File: src/rtl/fib_frame_stack_if.sv
// Request/response bundle between the Fibonacci control FSM (master) and the
// frame stack (slave). WIDTH is the data word width, CNT_W the count width.
interface fib_frame_stack_if #(
   parameter int unsigned WIDTH = 8,
   parameter int unsigned CNT_W = 4
);
   logic             push;
   logic             pop;
   logic [WIDTH-1:0] din;
   logic [WIDTH-1:0] tos;
   logic [WIDTH-1:0] nos;
   logic [CNT_W-1:0] count;
   logic             empty;
   logic             full;
   logic             ack;
   logic             err;

   modport master (
      output push, pop, din,
      input  tos, nos, count, empty, full, ack, err
   );

   modport slave (
      input  push, pop, din,
      output tos, nos, count, empty, full, ack, err
   );
endinterface

File: src/rtl/fib_frame_stack.sv
// Flip-flop LIFO holding recursion frames for the stack-based Fibonacci datapath.
// Top and next-on-stack are kept in dedicated registers so both are visible
// without a read strobe; every output is registered.
// Optional sticky error flag: define FIB_FRAME_STACK_ERR_EN.
module fib_frame_stack #(
   parameter int unsigned WIDTH = 8,
   parameter int unsigned DEPTH = 8,
   parameter int unsigned CNT_W = 4
) (
   input logic              clk,
   input logic              clr,
   fib_frame_stack_if.slave bus
);
   localparam int unsigned AW = $clog2(DEPTH);

   typedef enum logic [2:0] {
      OpIdle,
      OpPush,
      OpPop,
      OpReplace,
      OpOverflow,
      OpUnderflow
   } op_e;

   logic [WIDTH-1:0] mem_q [DEPTH];
   logic [WIDTH-1:0] mem_d [DEPTH];
   logic [WIDTH-1:0] tos_q, tos_d;
   logic [WIDTH-1:0] nos_q, nos_d;
   logic [CNT_W-1:0] count_q, count_d;
   logic             empty_q, empty_d;
   logic             full_q, full_d;
   logic             ack_q, ack_d;
   logic [AW-1:0]    wr_idx, top_idx, nos_idx;
   op_e              op;

   assign wr_idx  = AW'(count_q);
   assign top_idx = AW'(count_q - CNT_W'(1));
   assign nos_idx = AW'(count_q - CNT_W'(3));

   // Classify the sampled request; push+pop on an empty stack degrades to a push.
   always_comb begin
      op = OpIdle;
      if (bus.push && (!bus.pop || empty_q)) begin
         op = full_q ? OpOverflow : OpPush;
      end else if (bus.push && bus.pop) begin
         op = OpReplace;
      end else if (bus.pop) begin
         op = empty_q ? OpUnderflow : OpPop;
      end
   end

   // Next state for storage, top/next registers, count and flags.
   always_comb begin
      mem_d   = mem_q;
      tos_d   = tos_q;
      nos_d   = nos_q;
      count_d = count_q;
      ack_d   = 1'b0;
      unique case (op)
         OpPush: begin
            mem_d[wr_idx] = bus.din;
            count_d       = count_q + CNT_W'(1);
            tos_d         = bus.din;
            nos_d         = tos_q;
            ack_d         = 1'b1;
         end
         OpPop: begin
            count_d = count_q - CNT_W'(1);
            tos_d   = nos_q;
            // The entry two below the old top becomes next-on-stack, if it exists.
            nos_d   = (count_q >= CNT_W'(3)) ? mem_q[nos_idx] : '0;
            ack_d   = 1'b1;
         end
         OpReplace: begin
            mem_d[top_idx] = bus.din;
            tos_d          = bus.din;
            ack_d          = 1'b1;
         end
         default: ;
      endcase
      empty_d = (count_d == '0);
      full_d  = (count_d == CNT_W'(DEPTH));
   end

   // State registers with asynchronous clear.
   always_ff @(posedge clk or posedge clr) begin
      if (clr) begin
         mem_q   <= '{default: '0};
         tos_q   <= '0;
         nos_q   <= '0;
         count_q <= '0;
         empty_q <= 1'b1;
         full_q  <= 1'b0;
         ack_q   <= 1'b0;
      end else begin
         mem_q   <= mem_d;
         tos_q   <= tos_d;
         nos_q   <= nos_d;
         count_q <= count_d;
         empty_q <= empty_d;
         full_q  <= full_d;
         ack_q   <= ack_d;
      end
   end

`ifdef FIB_FRAME_STACK_ERR_EN
   logic err_q, err_d;

   // Sticky error: any rejected push or pop sets it until the next clear.
   always_comb begin
      err_d = err_q | (op == OpOverflow) | (op == OpUnderflow);
   end

   // Error flag register.
   always_ff @(posedge clk or posedge clr) begin
      if (clr) begin
         err_q <= 1'b0;
      end else begin
         err_q <= err_d;
      end
   end

   assign bus.err = err_q;
`else
   assign bus.err = 1'b0;
`endif

   assign bus.tos   = tos_q;
   assign bus.nos   = nos_q;
   assign bus.count = count_q;
   assign bus.empty = empty_q;
   assign bus.full  = full_q;
   assign bus.ack   = ack_q;
endmodule
File: src/flat_wrapper.sv
// flat-port wrapper written by rule: the top's interface ports become plain ports
module fib_frame_stack_flat 
#(
   parameter int unsigned WIDTH = 8,
   parameter int unsigned DEPTH = 8,
   parameter int unsigned CNT_W = 4
)
  (clk, clr, bus_push, bus_pop, bus_din, bus_tos, bus_nos, bus_count, bus_empty, bus_full, bus_ack, bus_err);
  fib_frame_stack_if #(.WIDTH(WIDTH), .CNT_W(CNT_W)) bus_i ();
  input logic clk;
  input logic clr;
  input wire logic [$bits(bus_i.push)-1:0] bus_push;
  input wire logic [$bits(bus_i.pop)-1:0] bus_pop;
  input wire logic [$bits(bus_i.din)-1:0] bus_din;
  output wire logic [$bits(bus_i.tos)-1:0] bus_tos;
  output wire logic [$bits(bus_i.nos)-1:0] bus_nos;
  output wire logic [$bits(bus_i.count)-1:0] bus_count;
  output wire logic [$bits(bus_i.empty)-1:0] bus_empty;
  output wire logic [$bits(bus_i.full)-1:0] bus_full;
  output wire logic [$bits(bus_i.ack)-1:0] bus_ack;
  output wire logic [$bits(bus_i.err)-1:0] bus_err;
  assign bus_i.push = bus_push;
  assign bus_i.pop = bus_pop;
  assign bus_i.din = bus_din;
  assign bus_tos = bus_i.tos;
  assign bus_nos = bus_i.nos;
  assign bus_count = bus_i.count;
  assign bus_empty = bus_i.empty;
  assign bus_full = bus_i.full;
  assign bus_ack = bus_i.ack;
  assign bus_err = bus_i.err;
  fib_frame_stack #(.WIDTH(WIDTH), .DEPTH(DEPTH), .CNT_W(CNT_W)) u_core (.clk(clk), .clr(clr), .bus(bus_i));
endmodule
File: config.mk
export PLATFORM = ihp-sg13g2
export DESIGN_NAME = fib_frame_stack_flat
export DESIGN_NICKNAME = d
export VERILOG_FILES = /design/src/rtl/fib_frame_stack_if.sv /design/src/rtl/fib_frame_stack.sv /design/src/flat_wrapper.sv
export SDC_FILE = /design/constraint.sdc
export NUM_CORES = 1
export LEC_CHECK = 0
export ABC_AREA = 1
export BUFFER_PORTS_ARGS = -buffer_cell sg13g2_buf_2
export CAP_MARGIN = 30
export CORE_MARGIN = 20
export CORE_UTILIZATION = 59
export DETAILED_ROUTE_END_ITERATION = 6
export GPL_TIMING_DRIVEN = 0
export PLACE_DENSITY = 0.93
export SLEW_MARGIN = 25
export SYNTH_ARGS = -nofsm -noshare
export SYNTH_HDL_FRONTEND = slang
export SYNTH_SLANG_ARGS = --single-unit
export TNS_END_PERCENT = 5
File: constraint.sdc
create_clock -name clk -period 2.8 [get_ports clk]
set_input_delay 0.56 -clock clk [delete_from_list [all_inputs] [get_ports clk]]
set_output_delay 0.56 -clock clk [all_outputs]
set_load 0.01 [all_outputs]
# After elaboration in Yosys (flattened, before gate mapping)
# Cells that the tools add are included.
[op_classes]
bitwise = 3
n_reduce_logical = 12
n_mux = 20
n_addsub = 3
n_lt_le_gt_ge = 6
n_eq_ne = 4
[ops]
columns = ["operator", "n"]
rows = [
  ["64-bit bitwise mux", 2],
  ["64-bit case mux with 2 select lines", 1],
  ["8-bit demux with 3-bit select", 2],
  ["8-bit 2-to-1 mux", 5],
  ["8-bit case mux with 2 select lines", 2],
  ["8-bit binary-select mux with 3-bit select", 1],
  ["3-bit 2-to-1 mux", 5],
  ["4-bit greater-or-equal comparator, second input constant", 3],
  ["3-bit inverter with 4-bit output", 3],
  ["4-bit by 1-bit less-than comparator with 1-bit output, second input constant", 2],
  ["4-bit case mux with 2 select lines", 1],
  ["3-bit by 2-bit == test with 1-bit output, second input constant", 2],
  ["2-bit nonzero test", 3],
  ["4-bit by 1-bit adder with 4-bit output, second input constant", 1],
  ["4-bit == test, second input constant", 1],
  ["4-bit by 2-bit greater-or-equal comparator with 1-bit output, second input constant", 1],
  ["1-bit logical AND", 4],
  ["4-bit zero test", 1],
  ["4-bit by 1-bit subtractor with 4-bit output, second input constant", 1],
  ["3-bit by 1-bit == test with 1-bit output, second input constant", 1],
  ["3-bit OR reduction", 1],
  ["3-bit by 2-bit subtractor with 3-bit output, second input constant", 1],
  ["2-bit OR reduction", 1],
  ["1-bit zero test", 1],
  ["2 further kinds", 2],
]
[word_totals]
input_bits = 12
output_inout_bits = 24
elab_cells = 62
ff_bits = 87

# Logic depth before layout (Yosys ltp)
# Gate-level depths: netlist of run 1.
[depth]
ltp_word = 8
depth_mapped = 11
ltp_nobuf = 9

# Least setup slack after synthesis of run 1
# Ideal clock, no wire load.
[synth_path]
path_kind = "input -> register"
startpoint = "input port bus_pop"
endpoint = "register u_core.mem_q[40] in the netlist's numbering"
slack_ps = 1391
setup_time_ps = 125
stages = 10
required_time_ps = 2675
t_arrival_ps = 1284
path_cell_list = "nand2_2 -> nand3b_1 -> buf_8 -> nand2_2 -> buf_8 -> nand3_1 -> buf_4 -> buf_16 -> nand2_1 -> o21ai_1"
[synth_between]
elab_chain_cells = 6
elab_cells_between_ends = 11
cone_classes = "eq/ne: 2; mux: 4; reduce/logical: 5"
[synth_rtl]
columns = ["item", "line_no", "rtl"]
rows = [
  ["start: declaration", "flat_wrapper.sv:13", "input wire logic [$bits(bus_i.pop)-1:0] bus_pop;"],
  ["1-bit zero test", "fib_frame_stack.sv:43", "if (bus.push && (!bus.pop || empty_q)) begin"],
  ["1-bit logical OR", "fib_frame_stack.sv:43", ""],
  ["1-bit logical AND", "fib_frame_stack.sv:43", ""],
  ["3-bit 2-to-1 mux (*)", "fib_frame_stack.sv:43", ""],
  ["3-bit by 2-bit == test with 1-bit output / 3-bit by 1-bit == test with 1-bit output (equally long branches)", "fib_frame_stack.sv:59", "unique case (op)"],
  ["64-bit case mux with 2 select lines / 2-bit nonzero test (equally long branches)", "--", ""],
  ["end signal: assignment", "fib_frame_stack.sv:96", "mem_q <= mem_d;"],
  ["end: declaration", "fib_frame_stack.sv:25", "logic [WIDTH-1:0] mem_q [DEPTH];"],
]
# Mark *: on every way between the ends. The rest lies on a longest branch, timed or not.
# A chain may end at the register's enable or synchronous reset.

# Worst setup path after layout of run 1
[layout_path]
startpoint = "input port bus_pop"
endpoint = "register u_core.mem_q[45] in the netlist's numbering"
# The elaborated chain is that of the path after synthesis.

==> results of run 1 <==
## logic make-up (layout without fill, tap and decap cells)
| kind of cell | Yosys count | in the layout |
|---|---|---|
| buffers and inverters | 66 | 171 |
| AO/OA/AOI/OAI | 97 | 97 |
| AND/OR/NAND/NOR | 275 | 275 |
| other | 1 | 1 |
| XOR/XNOR | 1 | 1 |
| flip-flops | 87 | 87 |
## how the worst min path moves through the flow
stage | cells past startpoint | endpoint | start
6_report | 2 | u_core.mem_q[5] | u_core.mem_q[5]
5_1_grt | 2 | u_core.mem_q[8] | u_core.mem_q[8]
4_1_cts | 2 | u_core.mem_q[62] | u_core.mem_q[62]
3_5_place_dp | 2 | u_core.mem_q[62] | u_core.mem_q[62]
3_3_place_gp | 2 | u_core.mem_q[25] | u_core.mem_q[25]
2_1_floorplan | 2 | u_core.mem_q[30] | u_core.mem_q[30]
## worst reg2reg max path, stage by stage (launching register included)
cell and delay [ps]:
sg13g2_dfrbpq_1 190, sg13g2_nand2_2 100, sg13g2_nand3b_1 90, sg13g2_buf_8 90, sg13g2_buf_1 180, sg13g2_nand2_2 150
sg13g2_buf_8 120, sg13g2_buf_1 170, sg13g2_nand3_1 110, sg13g2_buf_4 150, sg13g2_buf_16 80, sg13g2_buf_1 180
sg13g2_nand2_1 90, sg13g2_o21ai_1 50
## power by group
group          switching, mW  internal, mW
clock network          0.319         0.441
registers              0.214          2.42
logic                  0.935         0.574
total                   1.47          3.44
## state kept, by name (all words and copies together) (netlist names)
signal            count
u_core.mem_q         64
u_core.bus.count      4
u_core.bus.full       1
u_core.bus.ack        1
u_core.bus.empty      1
u_core.bus.nos        8
u_core.bus.tos        8
## metal layers
layer   vias to the layer above  GRT usage  routed length [µm]
Metal1                     1970          -                   -
Metal2                     1957      0.245                7800
Metal3                      287      0.154                7720
Metal4                       21     0.0121                1890
Metal5                        -          0                  96
## synthesized netlist by cell type, drive strengths merged
master and instances:
a21oi 14, a221oi 8, buf 33, dfrbpq 87, inv 33, nand2 185
nand2b 2, nand3 41, nand3b 1, nor2 38, nor2b 7, nor3 1
o21ai 75, tielo 1, xnor2 1
## per-stage QoR
| step | std cells | area, µm² | setup slack, ps | total power, mW | util |
|---|---|---|---|---|---|
| final | 632 | 9100 | 839 | 4.91 | 0.691 |
| after global routing | 632 | 9100 | 803 | 5.13 | 0.691 |
| after CTS | 632 | 9100 | 896 | 4.88 | 0.691 |
| after detailed placement | 606 | 8660 | 541 | 4.11 | 0.658 |
| after global placement | 561 | 8340 | 36.6 | 3.96 | 0.633 |
| after floorplan | 527 | 8030 | 527 | 3.57 | - |
## area by class of cell
cell class                 count  area [µm²]
clock buffer                  17         392
multi-input combinational    373        3070
tie                            1        7.26
clock inverter                 9        49.0
fill                         601        4070
sequential                    87        4260
buffer                        33         479
inverter                      33         212
timing repair buffer          79         635
==> flow_summary.toml, run 1 <==
[die]
floorplan.core_area_mm2 = 0.0132
chipHeight_um = 157
tap-cell-count = 0
fp.dieW_um = 157
boundaryPins = 36
num_rows = 30
floorplan.die_area_mm2 = 0.0245
start_util = 0.610

[sta]
finalSetupViolations = 0
finalSetupTns_ps = 0
final_hold_viol_count = 0
fin_worst_skew_ps = 3.99
worst_hold_slack_ps = 288
layout_min_cycle_time_ps = 1960
worst_slew_pin_slew_ps = 296
fanout_violations = 1
total_count_of_max_transition_violations_in_the_final_report = 0
timing.fmax_mhz = 510
timing.slew.headroom = 0.882
post-route-period-util = 0.700
rsz0062_at_grt = "false"

[yosys]
register_area_share_after_synthesis = 0.531
yosys_warning_total = 1
synth.mux.area_fraction = 0
syn_area_per_cell_um2 = 15.2
yosys.area.top_type_share = 0.531
synthDistinctLibCells = 24
post_synthesis_xor_xnor_area_fraction = 0.00181
synth-simple-area-share = 0.265
synth_area_leaders = "sg13g2_dfrbpq_1, sg13g2_nand2_1, sg13g2_o21ai_1"
netlist_instances = 527
yosys_register_bits = 87
synth-compound-area-share = 0.115
synth.net_count = 539
synth_area_leader_cell = "sg13g2_dfrbpq_1"
synth_comb_area_leader = "simple AND/OR/NAND/NOR gates"
netlist_area_before_placement_mm2 = 0.00803

[setup_path]
data_required_time_of_the_worst_path_ps = 3000
critical_path.startpoint = "bus_pop"
cp.depth = 13
cp_num_buf_inv = 8
worstSetupEndpoint = "u_core.mem_q[45]"
worstSetupEndpointType = "flop"
crit_path_start_kind = "primary input"
critPathArrivalTime_ps = 2160
timing.critical_path.fanout_max = 8
critical_path.cell_chain = "buf_2, nand2_2, nand3b_1, buf_8, buf_1, nand2_2, buf_8, buf_1, nand3_1, buf_4, buf_16, buf_1, o21ai_1"
regToRegSetupSlack_ps = 940
critPathMostFrequentCell = "sg13g2_buf_1"
timing.critical_path.slowest_cell_delay_ps = 190
criticalPathCategory = "in -> reg"
regToRegStartpoint = "u_core.bus.empty"
worstReg2RegEnd = "u_core.mem_q[47]"
timing.reg2reg.worst_path_depth = 13
critical-path-slowest-cell = "sg13g2_buf_1"
critPathTopFamily = "buffers and inverters"

[final_layout]
most_common_library_cell_in_the_layout_ignoring_fill_and_taps = "sg13g2_nand2_1"
antenna_cells = 0
commonest_cells_after_routing_fill_and_taps_aside = "sg13g2_nand2_1, sg13g2_dfrbpq_1, sg13g2_o21ai_1, sg13g2_buf_1, sg13g2_buf_2"
area.growth.synth_to_final_pct = 13.4
final_nets = 637
final_layout_size_suffix_gt1_frac = 0.147

[clocking]
cts_tree = "done"
cts_resized = 0
post_cts.repair.setup_buffers = 0
cts_max_path_buffers = 2
h-tree-depth = 4
worst_skew_pair.late_latency_ps = 340
cts_num_sinks = 87
clkTransAtPathRegs_ps = 30
clk_root_buffer_cell = "sg13g2_buf_4"
tritoncts.num_buffers = 17
postCtsHoldBufs = 0

[placement]
place_congestion = 0.477
placement.io_buffers = 34
detailed_place_hpwl_mm = 13.3

[power_and_ir_drop]
power_per_cell_area_mw_per_mm2 = 539
leakage_nw = 319
vdd.ir_drop.worst_mv = 6.96

[global_route]
antenna_violations_before_repair = 0
maximum_number_of_pins_on_one_net_before_global_route_repair = 17
track_usage = 0.0997
number_of_global_route_vias_before_repair = 3988
grt.overflow.total = 0
grt_first_pass_wirelength_mm = 26.9

[detailed_routing]
drc = 0
route.vias.total = 4235
antenna_violating_nets_post_route = 0
first_iter_violations = 377
post_drt_via_cell_ratio = 6.70
detail_route.first_pass.iterations = 5
routed_wire_length_per_instance_um = 27.7
drt_wl_total_mm = 17.5

[hold_path]
hold_path_class = "reg -> reg"

[status]
status = "complete, but fails checks"
violations = "fanout limit"

[run]
maxCapViolCount = 0
Power figures use the tool's default switching activity.
==> inputs of run 2 (changes only) <==
--- a/config.mk
+++ b/config.mk
@@ -5,14 +5,14 @@
 export SDC_FILE = /design/constraint.sdc
 export NUM_CORES = 1
 export LEC_CHECK = 0
-export ABC_AREA = 1
+export ABC_AREA = 0
 export BUFFER_PORTS_ARGS = -buffer_cell sg13g2_buf_2
 export CAP_MARGIN = 30
 export CORE_MARGIN = 20
-export CORE_UTILIZATION = 59
+export CORE_UTILIZATION = 54
 export DETAILED_ROUTE_END_ITERATION = 6
 export GPL_TIMING_DRIVEN = 0
-export PLACE_DENSITY = 0.93
+export PLACE_DENSITY = 0.9
 export SLEW_MARGIN = 25
 export SYNTH_ARGS = -nofsm -noshare
 export SYNTH_HDL_FRONTEND = slang
==> constraint.sdc (replaced) <==
create_clock -name clk -period 1.72 [get_ports clk]
set_input_delay 0.344 -clock clk [delete_from_list [all_inputs] [get_ports clk]]
set_output_delay 0.344 -clock clk [all_outputs]
set_load 0.01 [all_outputs]
==> flow_summary.toml, run 2 <==
[final_layout]
filler_cell_count = 658
final_nets = 460
commonest_cells_after_routing_fill_and_taps_aside = "sg13g2_dfrbpq_1, sg13g2_mux2_1, sg13g2_buf_1, sg13g2_buf_2, sg13g2_buf_8"
area.growth.synth_to_final_pct = 11.9
sequential_cell_area_mm2 = 0.00426
postLayoutCellArea_mm2 = 0.00896
antenna_cells = 0
register_with_the_highest_flop_count = "u_core.mem_q"
most_common_library_cell_in_the_layout_ignoring_fill_and_taps = "sg13g2_dfrbpq_1"
final_cell_count_no_fill = 455
multiInputGateArea_mm2 = 0.00316
final_layout_size_suffix_gt1_frac = 0.185
largest_register_ffs = 64

[detailed_routing]
routed_wire_length_per_instance_um = 35.2
first_iter_violations = 276
metal3_wirelength_mm = 7.00
post_drt_via_cell_ratio = 7.35
antenna_violating_nets_post_route = 0
drt_wl_total_mm = 16.0
wl_metal2_mm = 7.50
metal4_wirelength_mm = 1.49
drc = 0
detail_route.first_pass.iterations = 4
route.vias.total = 3342

[yosys]
netlist_instances = 366
yosys_register_bits = 87
post-synth-top-count-cell = "sg13g2_dfrbpq_1"
yosys_warning_total = 1
synth.net_count = 378
synth_area_leader_cell = "sg13g2_dfrbpq_1"
syn_area_per_cell_um2 = 21.9
netlist_area_before_placement_mm2 = 0.00801
yosys.area.top_type_share = 0.532
synth.cells.most_frequent = "sg13g2_dfrbpq_1, sg13g2_mux2_1, sg13g2_o21ai_1"
synthDistinctLibCells = 36
ys_dominant_reg_cell = "sg13g2_dfrbpq_1"
synth_area_leaders = "sg13g2_dfrbpq_1, sg13g2_mux2_1, sg13g2_mux4_1"
register_area_share_after_synthesis = 0.532

[setup_path]
cp_num_buf_inv = 5
critPathArrivalTime_ps = 1750
timing.reg2reg.worst_path_depth = 8
critical_path.cell_chain = "buf_8, buf_8, buf_1, buf_4, buf_2, mux4_1, nand3_1, nand4_1"
regToRegSetupSlack_ps = 170
critPathMostFrequentCell = "sg13g2_buf_8"
critPathTopFamily = "buffers and inverters"
criticalPathCategory = "reg -> reg"
worstSetupEndpointType = "flop"
critical-path-slowest-cell = "sg13g2_mux4_1"
data_required_time_of_the_worst_path_ps = 1920
crit_path_start_kind = "flop"
worstReg2RegEnd = "u_core.bus.nos[0]"
regToRegStartpoint = "u_core.bus.count[1]"
timing.critical_path.slowest_cell_delay_ps = 270
timing.critical_path.fanout_max = 8

[sta]
rsz0062_at_grt = "false"
total_count_of_max_transition_violations_in_the_final_report = 0
post-route-period-util = 0.902
worst_slew_pin_slew_ps = 317
finalSetupTns_ps = 0
fin_worst_skew_ps = 5.11
finalSetupViolations = 0
final_hold_viol_count = 0
timing.slew.headroom = 0.874
timing.fmax_mhz = 645
fanout_violations = 1
worst_hold_slack_ps = 218
layout_min_cycle_time_ps = 1550

[placement]
placement.io_buffers = 26
detailed_place_hpwl_mm = 11.6
place_congestion = 0.500
place_inst = 429
instance_area_after_placement_mm2 = 0.00852

[power_and_ir_drop]
power_per_cell_area_mw_per_mm2 = 926
leakage_nw = 398
vdd.ir_drop.worst_mv = 12.7
finalPower_mw = 8.30

[clocking]
worst_skew_pair.late_latency_ps = 340
clkTransAtPathRegs_ps = 30
tritoncts.num_buffers = 17
cts_num_sinks = 87
cts_max_path_buffers = 2
post_cts.repair.setup_buffers = 0
cts_tree = "done"
clk_root_buffer_cell = "sg13g2_buf_4"
h-tree-depth = 4

[hold_path]
hold_path_class = "in -> reg"
min_from = "bus_din[2]"
hold_depth = 2
timing.hold.worst_endpoint = "u_core.mem_q[18]"

[global_route]
maximum_number_of_pins_on_one_net_before_global_route_repair = 17
track_usage = 0.0855
grt.overflow.total = 0
number_of_global_route_vias_before_repair = 3255
antenna_violations_before_repair = 0
grt_first_pass_wirelength_mm = 24.7

[run]
maxCapViolCount = 0

[die]
chipHeight_um = 162
start_util = 0.563
floorplan.core_area_mm2 = 0.0142
num_rows = 31
tap-cell-count = 0
floorplan.die_area_mm2 = 0.0262
boundaryPins = 36
fp.dieW_um = 162

[status]
status = "complete, but fails checks"
violations = "fanout limit"
[run 2: changes by cell type after synthesis, moves of 8 or more]
| cell | delta |
|---|---|
| sg13g2_nand3_1 | -26 |
| sg13g2_a22oi_1 | +17 |
| sg13g2_buf_1 | +8 |
| sg13g2_mux2_1 | +72 |
| sg13g2_nand4_1 | +10 |
| sg13g2_mux4_1 | +10 |
| sg13g2_nand2_1 | -172 |
| sg13g2_a21oi_1 | -12 |
| sg13g2_o21ai_1 | -57 |
| sg13g2_or2_1 | +10 |
| sg13g2_inv_1 | -15 |
| sg13g2_nor2_1 | -26 |
[run 2: worst max path at each step]
| stage | startpoint | to | depth (start not counted) |
|---|---|---|---|
| global route | u_core.bus.count[0] | u_core.bus.nos[6] | 9 |
| detailed placement | u_core.bus.count[1] | u_core.bus.nos[0] | 8 |
| global placement | clr | u_core.mem_q[36] | 2 |
| floorplan | clr | u_core.bus.ack | 1 |
| CTS | u_core.bus.count[1] | u_core.bus.nos[0] | 8 |
| finish | u_core.bus.count[1] | u_core.bus.nos[0] | 8 |
[run 2: worst register-to-register path: stages (launching register included)]
cell and delay [ps]:
sg13g2_dfrbpq_1 200, sg13g2_buf_8 90, sg13g2_buf_8 70, sg13g2_buf_1 210, sg13g2_buf_4 180, sg13g2_buf_2 190, sg13g2_mux4_1 280, sg13g2_nand3_1 60
sg13g2_nand4_1 140
[run 2: repair_timing]
action	CTS	global route
gates resized for setup	0	3
setup endpoints to repair	0	4
hold buffers	0	0
[run 2: through the flow]
step           setup WS, ps   util
2_1_floorplan           410      -
3_3_place_gp           89.1  0.580
3_5_place_dp           82.4  0.599
4_1_cts                74.0  0.630
5_1_grt                 111  0.630
6_report                169  0.630
[run 2: area by class of cell]
cell class | count | area share
Multi-Input combinational cell | 224 | 0.353
Inverter | 15 | 0.00951
Timing Repair Buffer | 63 | 0.0569
Clock buffer | 17 | 0.0437
Buffer | 39 | 0.0555
Sequential cell | 87 | 0.475
Clock inverter | 9 | 0.00546
Tie cell | 1 | 0.000810
[run 2: power by group]
group | internal, mW | total (mW) | switching [mW]
Sequential | 4.02 | 4.40 | 0.384
Clock | 0.717 | 1.24 | 0.518
Combinational | 1.50 | 2.66 | 1.16
Total | 6.23 | 8.30 | 2.07
[run 2: logic make-up after synthesis]
logic type	Yosys count	synth area share
AOI/OAI and AO/OA	47	0.0629
xor gates and xnor gates	5	0.00906
buffers and inverters	54	0.0725
DFF	87	0.532
muxes	83	0.213
other	1	0.000906
and+or+nand+nor	89	0.110
[run 2: layer usage]
metal / track usage / vias to the layer above / share of wire
Metal1: - / 1565 / -
Metal2: 0.220 / 1568 / 0.47
Metal3: 0.130 / 207 / 0.44
Metal4: 0.00332 / 2 / 0.093
Metal5: 0 / - / 0.00044
==> inputs of run 3 (changes only) <==
--- a/config.mk
+++ b/config.mk
@@ -8,11 +8,13 @@
 export ABC_AREA = 0
 export BUFFER_PORTS_ARGS = -buffer_cell sg13g2_buf_2
 export CAP_MARGIN = 30
+export CELL_PAD_IN_SITES_DETAIL_PLACEMENT = 1
+export CELL_PAD_IN_SITES_GLOBAL_PLACEMENT = 1
 export CORE_MARGIN = 20
-export CORE_UTILIZATION = 54
+export CORE_UTILIZATION = 45
 export DETAILED_ROUTE_END_ITERATION = 6
 export GPL_TIMING_DRIVEN = 0
-export PLACE_DENSITY = 0.9
+export PLACE_DENSITY = 0.89
 export SLEW_MARGIN = 25
 export SYNTH_ARGS = -nofsm -noshare
 export SYNTH_HDL_FRONTEND = slang
==> flow_summary.toml, run 3 (same netlist as run 2, synthesis figures left out) <==
[final_layout]
postLayoutCellArea_mm2 = 0.00897
register_with_the_highest_flop_count = "u_core.mem_q"
final_cell_count_no_fill = 456
final_layout_size_suffix_gt1_frac = 0.184
commonest_cells_after_routing_fill_and_taps_aside = "sg13g2_dfrbpq_1, sg13g2_mux2_1, sg13g2_buf_1, sg13g2_buf_2, sg13g2_buf_8"
most_common_library_cell_in_the_layout_ignoring_fill_and_taps = "sg13g2_dfrbpq_1"
area.growth.synth_to_final_pct = 12.0
final_nets = 461
largest_register_ffs = 64
antenna_cells = 0

[power_and_ir_drop]
power.combinational.fraction = 0.327
power_per_cell_area_mw_per_mm2 = 938
power.switching_fraction = 0.259
proportion_of_power_drawn_by_the_clock_network = 0.151
power.switching_mw = 2.18
finalPower_mw = 8.41
vdd.ir_drop.worst_mv = 12.6
power_report.internal_total_mw = 6.23
leakage_nw = 520
seq_power_share = 0.522

[detailed_routing]
route.vias.total = 3307
drt_wl_total_mm = 17.7
routed_wire_length_per_instance_um = 38.9
drc = 0
detail_route.first_pass.iterations = 4
antenna_violating_nets_post_route = 0
first_iter_violations = 158
post_drt_via_cell_ratio = 7.25

[sta]
timing.fmax_mhz = 609
final_hold_viol_count = 0
layout_min_cycle_time_ps = 1640
worst_hold_slack_ps = 201
rsz0062_at_grt = "false"
timing.slew.headroom = 0.884
worst_slew_pin_slew_ps = 291
fin_worst_skew_ps = 11.9
finalSetupTns_ps = 0
post-route-period-util = 0.955
fanout_violations = 1
total_count_of_max_transition_violations_in_the_final_report = 0
finalSetupViolations = 0

[global_route]
number_of_global_route_vias_before_repair = 3513
track_usage = 0.0813
antenna_violations_before_repair = 0
grt.overflow.total = 0
grt_first_pass_wirelength_mm = 27.0
maximum_number_of_pins_on_one_net_before_global_route_repair = 17

[setup_path]
criticalPathCategory = "reg -> reg"
critPathArrivalTime_ps = 1870
crit_path_start_kind = "flop"
regToRegSetupSlack_ps = 80
worstSetupEndpointType = "flop"
data_required_time_of_the_worst_path_ps = 1950
timing.critical_path.fanout_max = 8

[placement]
detailed_place_hpwl_mm = 13.2
place_congestion = 0.506
placement.io_buffers = 26
instance_area_after_placement_mm2 = 0.00853
place_inst = 430

[clocking]
h-tree-depth = 4
post_cts.repair.setup_buffers = 0
clkTransAtPathRegs_ps = 40
cts_num_sinks = 87
cts_tree = "done"
cts_max_path_buffers = 2
worst_skew_pair.late_latency_ps = 350
postCtsHoldBufs = 0
clk_root_buffer_cell = "sg13g2_buf_4"
tritoncts.num_buffers = 17

[run]
maxCapViolCount = 0

[die]
floorplan.die_area_mm2 = 0.0301
tap-cell-count = 0
num_rows = 34
fp.dieW_um = 173
start_util = 0.469
floorplan.core_area_mm2 = 0.0171
boundaryPins = 36
chipHeight_um = 173

[hold_path]
hold_path_class = "in -> reg"

[status]
violations = "fanout limit"
status = "complete, but fails checks"
[run 3: changes by cell type in the layout (fill, tap and decap cells not counted), sizes merged]
cell,change
buf,+1
[run 3: power by group through the flow]
stage,Combinational [mW],Sequential [mW],Clock [mW]
2_1_floorplan,1.94,4.32,0
3_3_place_gp,2.52,4.37,0
3_5_place_dp,2.70,4.42,0
4_1_cts,2.74,4.39,1.28
5_1_grt,2.94,4.46,1.35
6_report,2.75,4.39,1.27
[run 3: final timing paths]
path	from	end	cells past startpoint
setup / recovery	u_core.bus.count[0]	u_core.bus.nos[6]	9
hold / removal	bus_din[1]	u_core.mem_q[25]	2
setup reg to reg	u_core.bus.count[0]	u_core.bus.nos[6]	9
hold reg to reg	u_core.mem_q[7]	u_core.mem_q[7]	1
max in group asynchronous	clr	u_core.bus.count[1]	5
min in group asynchronous	clr	u_core.mem_q[63]	3
[run 3: worst max-delay path: stages, from the launching register on]
cell,delay (ps)
sg13g2_dfrbpq_1,210
sg13g2_buf_8,90
sg13g2_buf_1,180
sg13g2_buf_8,140
sg13g2_buf_2,170
sg13g2_buf_2,150
sg13g2_buf_1,210
sg13g2_nand3_1,160
sg13g2_o21ai_1,80
sg13g2_a21o_1,130
[run 3: layout make-up]
class,count,area [µm²]
clock inverters,9,49.0
plain buffers,39,497
repair buffers,64,517
tie cells,1,7.26
inverters,15,85.3
fillers,1075,8120
clock buffers,17,392
multi-input cells,224,3160
flip-flops and latches,87,4260
[run 3: repair_timing]
item / in CTS / in global routing
setup endpoints to repair: 1 / 19
gates resized for setup: 1 / 2
hold endpoints to repair: 0 / 0
pin swaps: 0 / 0
[run 3: metal layers]
metal | global-route usage | vias up | routed length (µm)
Metal5 | 0 | - | 9
Metal4 | 0.00388 | 2 | 587
Metal3 | 0.122 | 83 | 7770
Metal2 | 0.210 | 1649 | 9380
Metal1 | - | 1573 | -
[run 3: per-stage QoR]
| stage | worst slack, ps | utilization |
|---|---|---|
| floorplan | 410 | - |
| global placement | 63.9 | 0.483 |
| detailed placement | 38.5 | 0.499 |
| CTS | 2.99 | 0.525 |
| global route | 1.25 | 0.525 |
| finish | 77.9 | 0.525 |
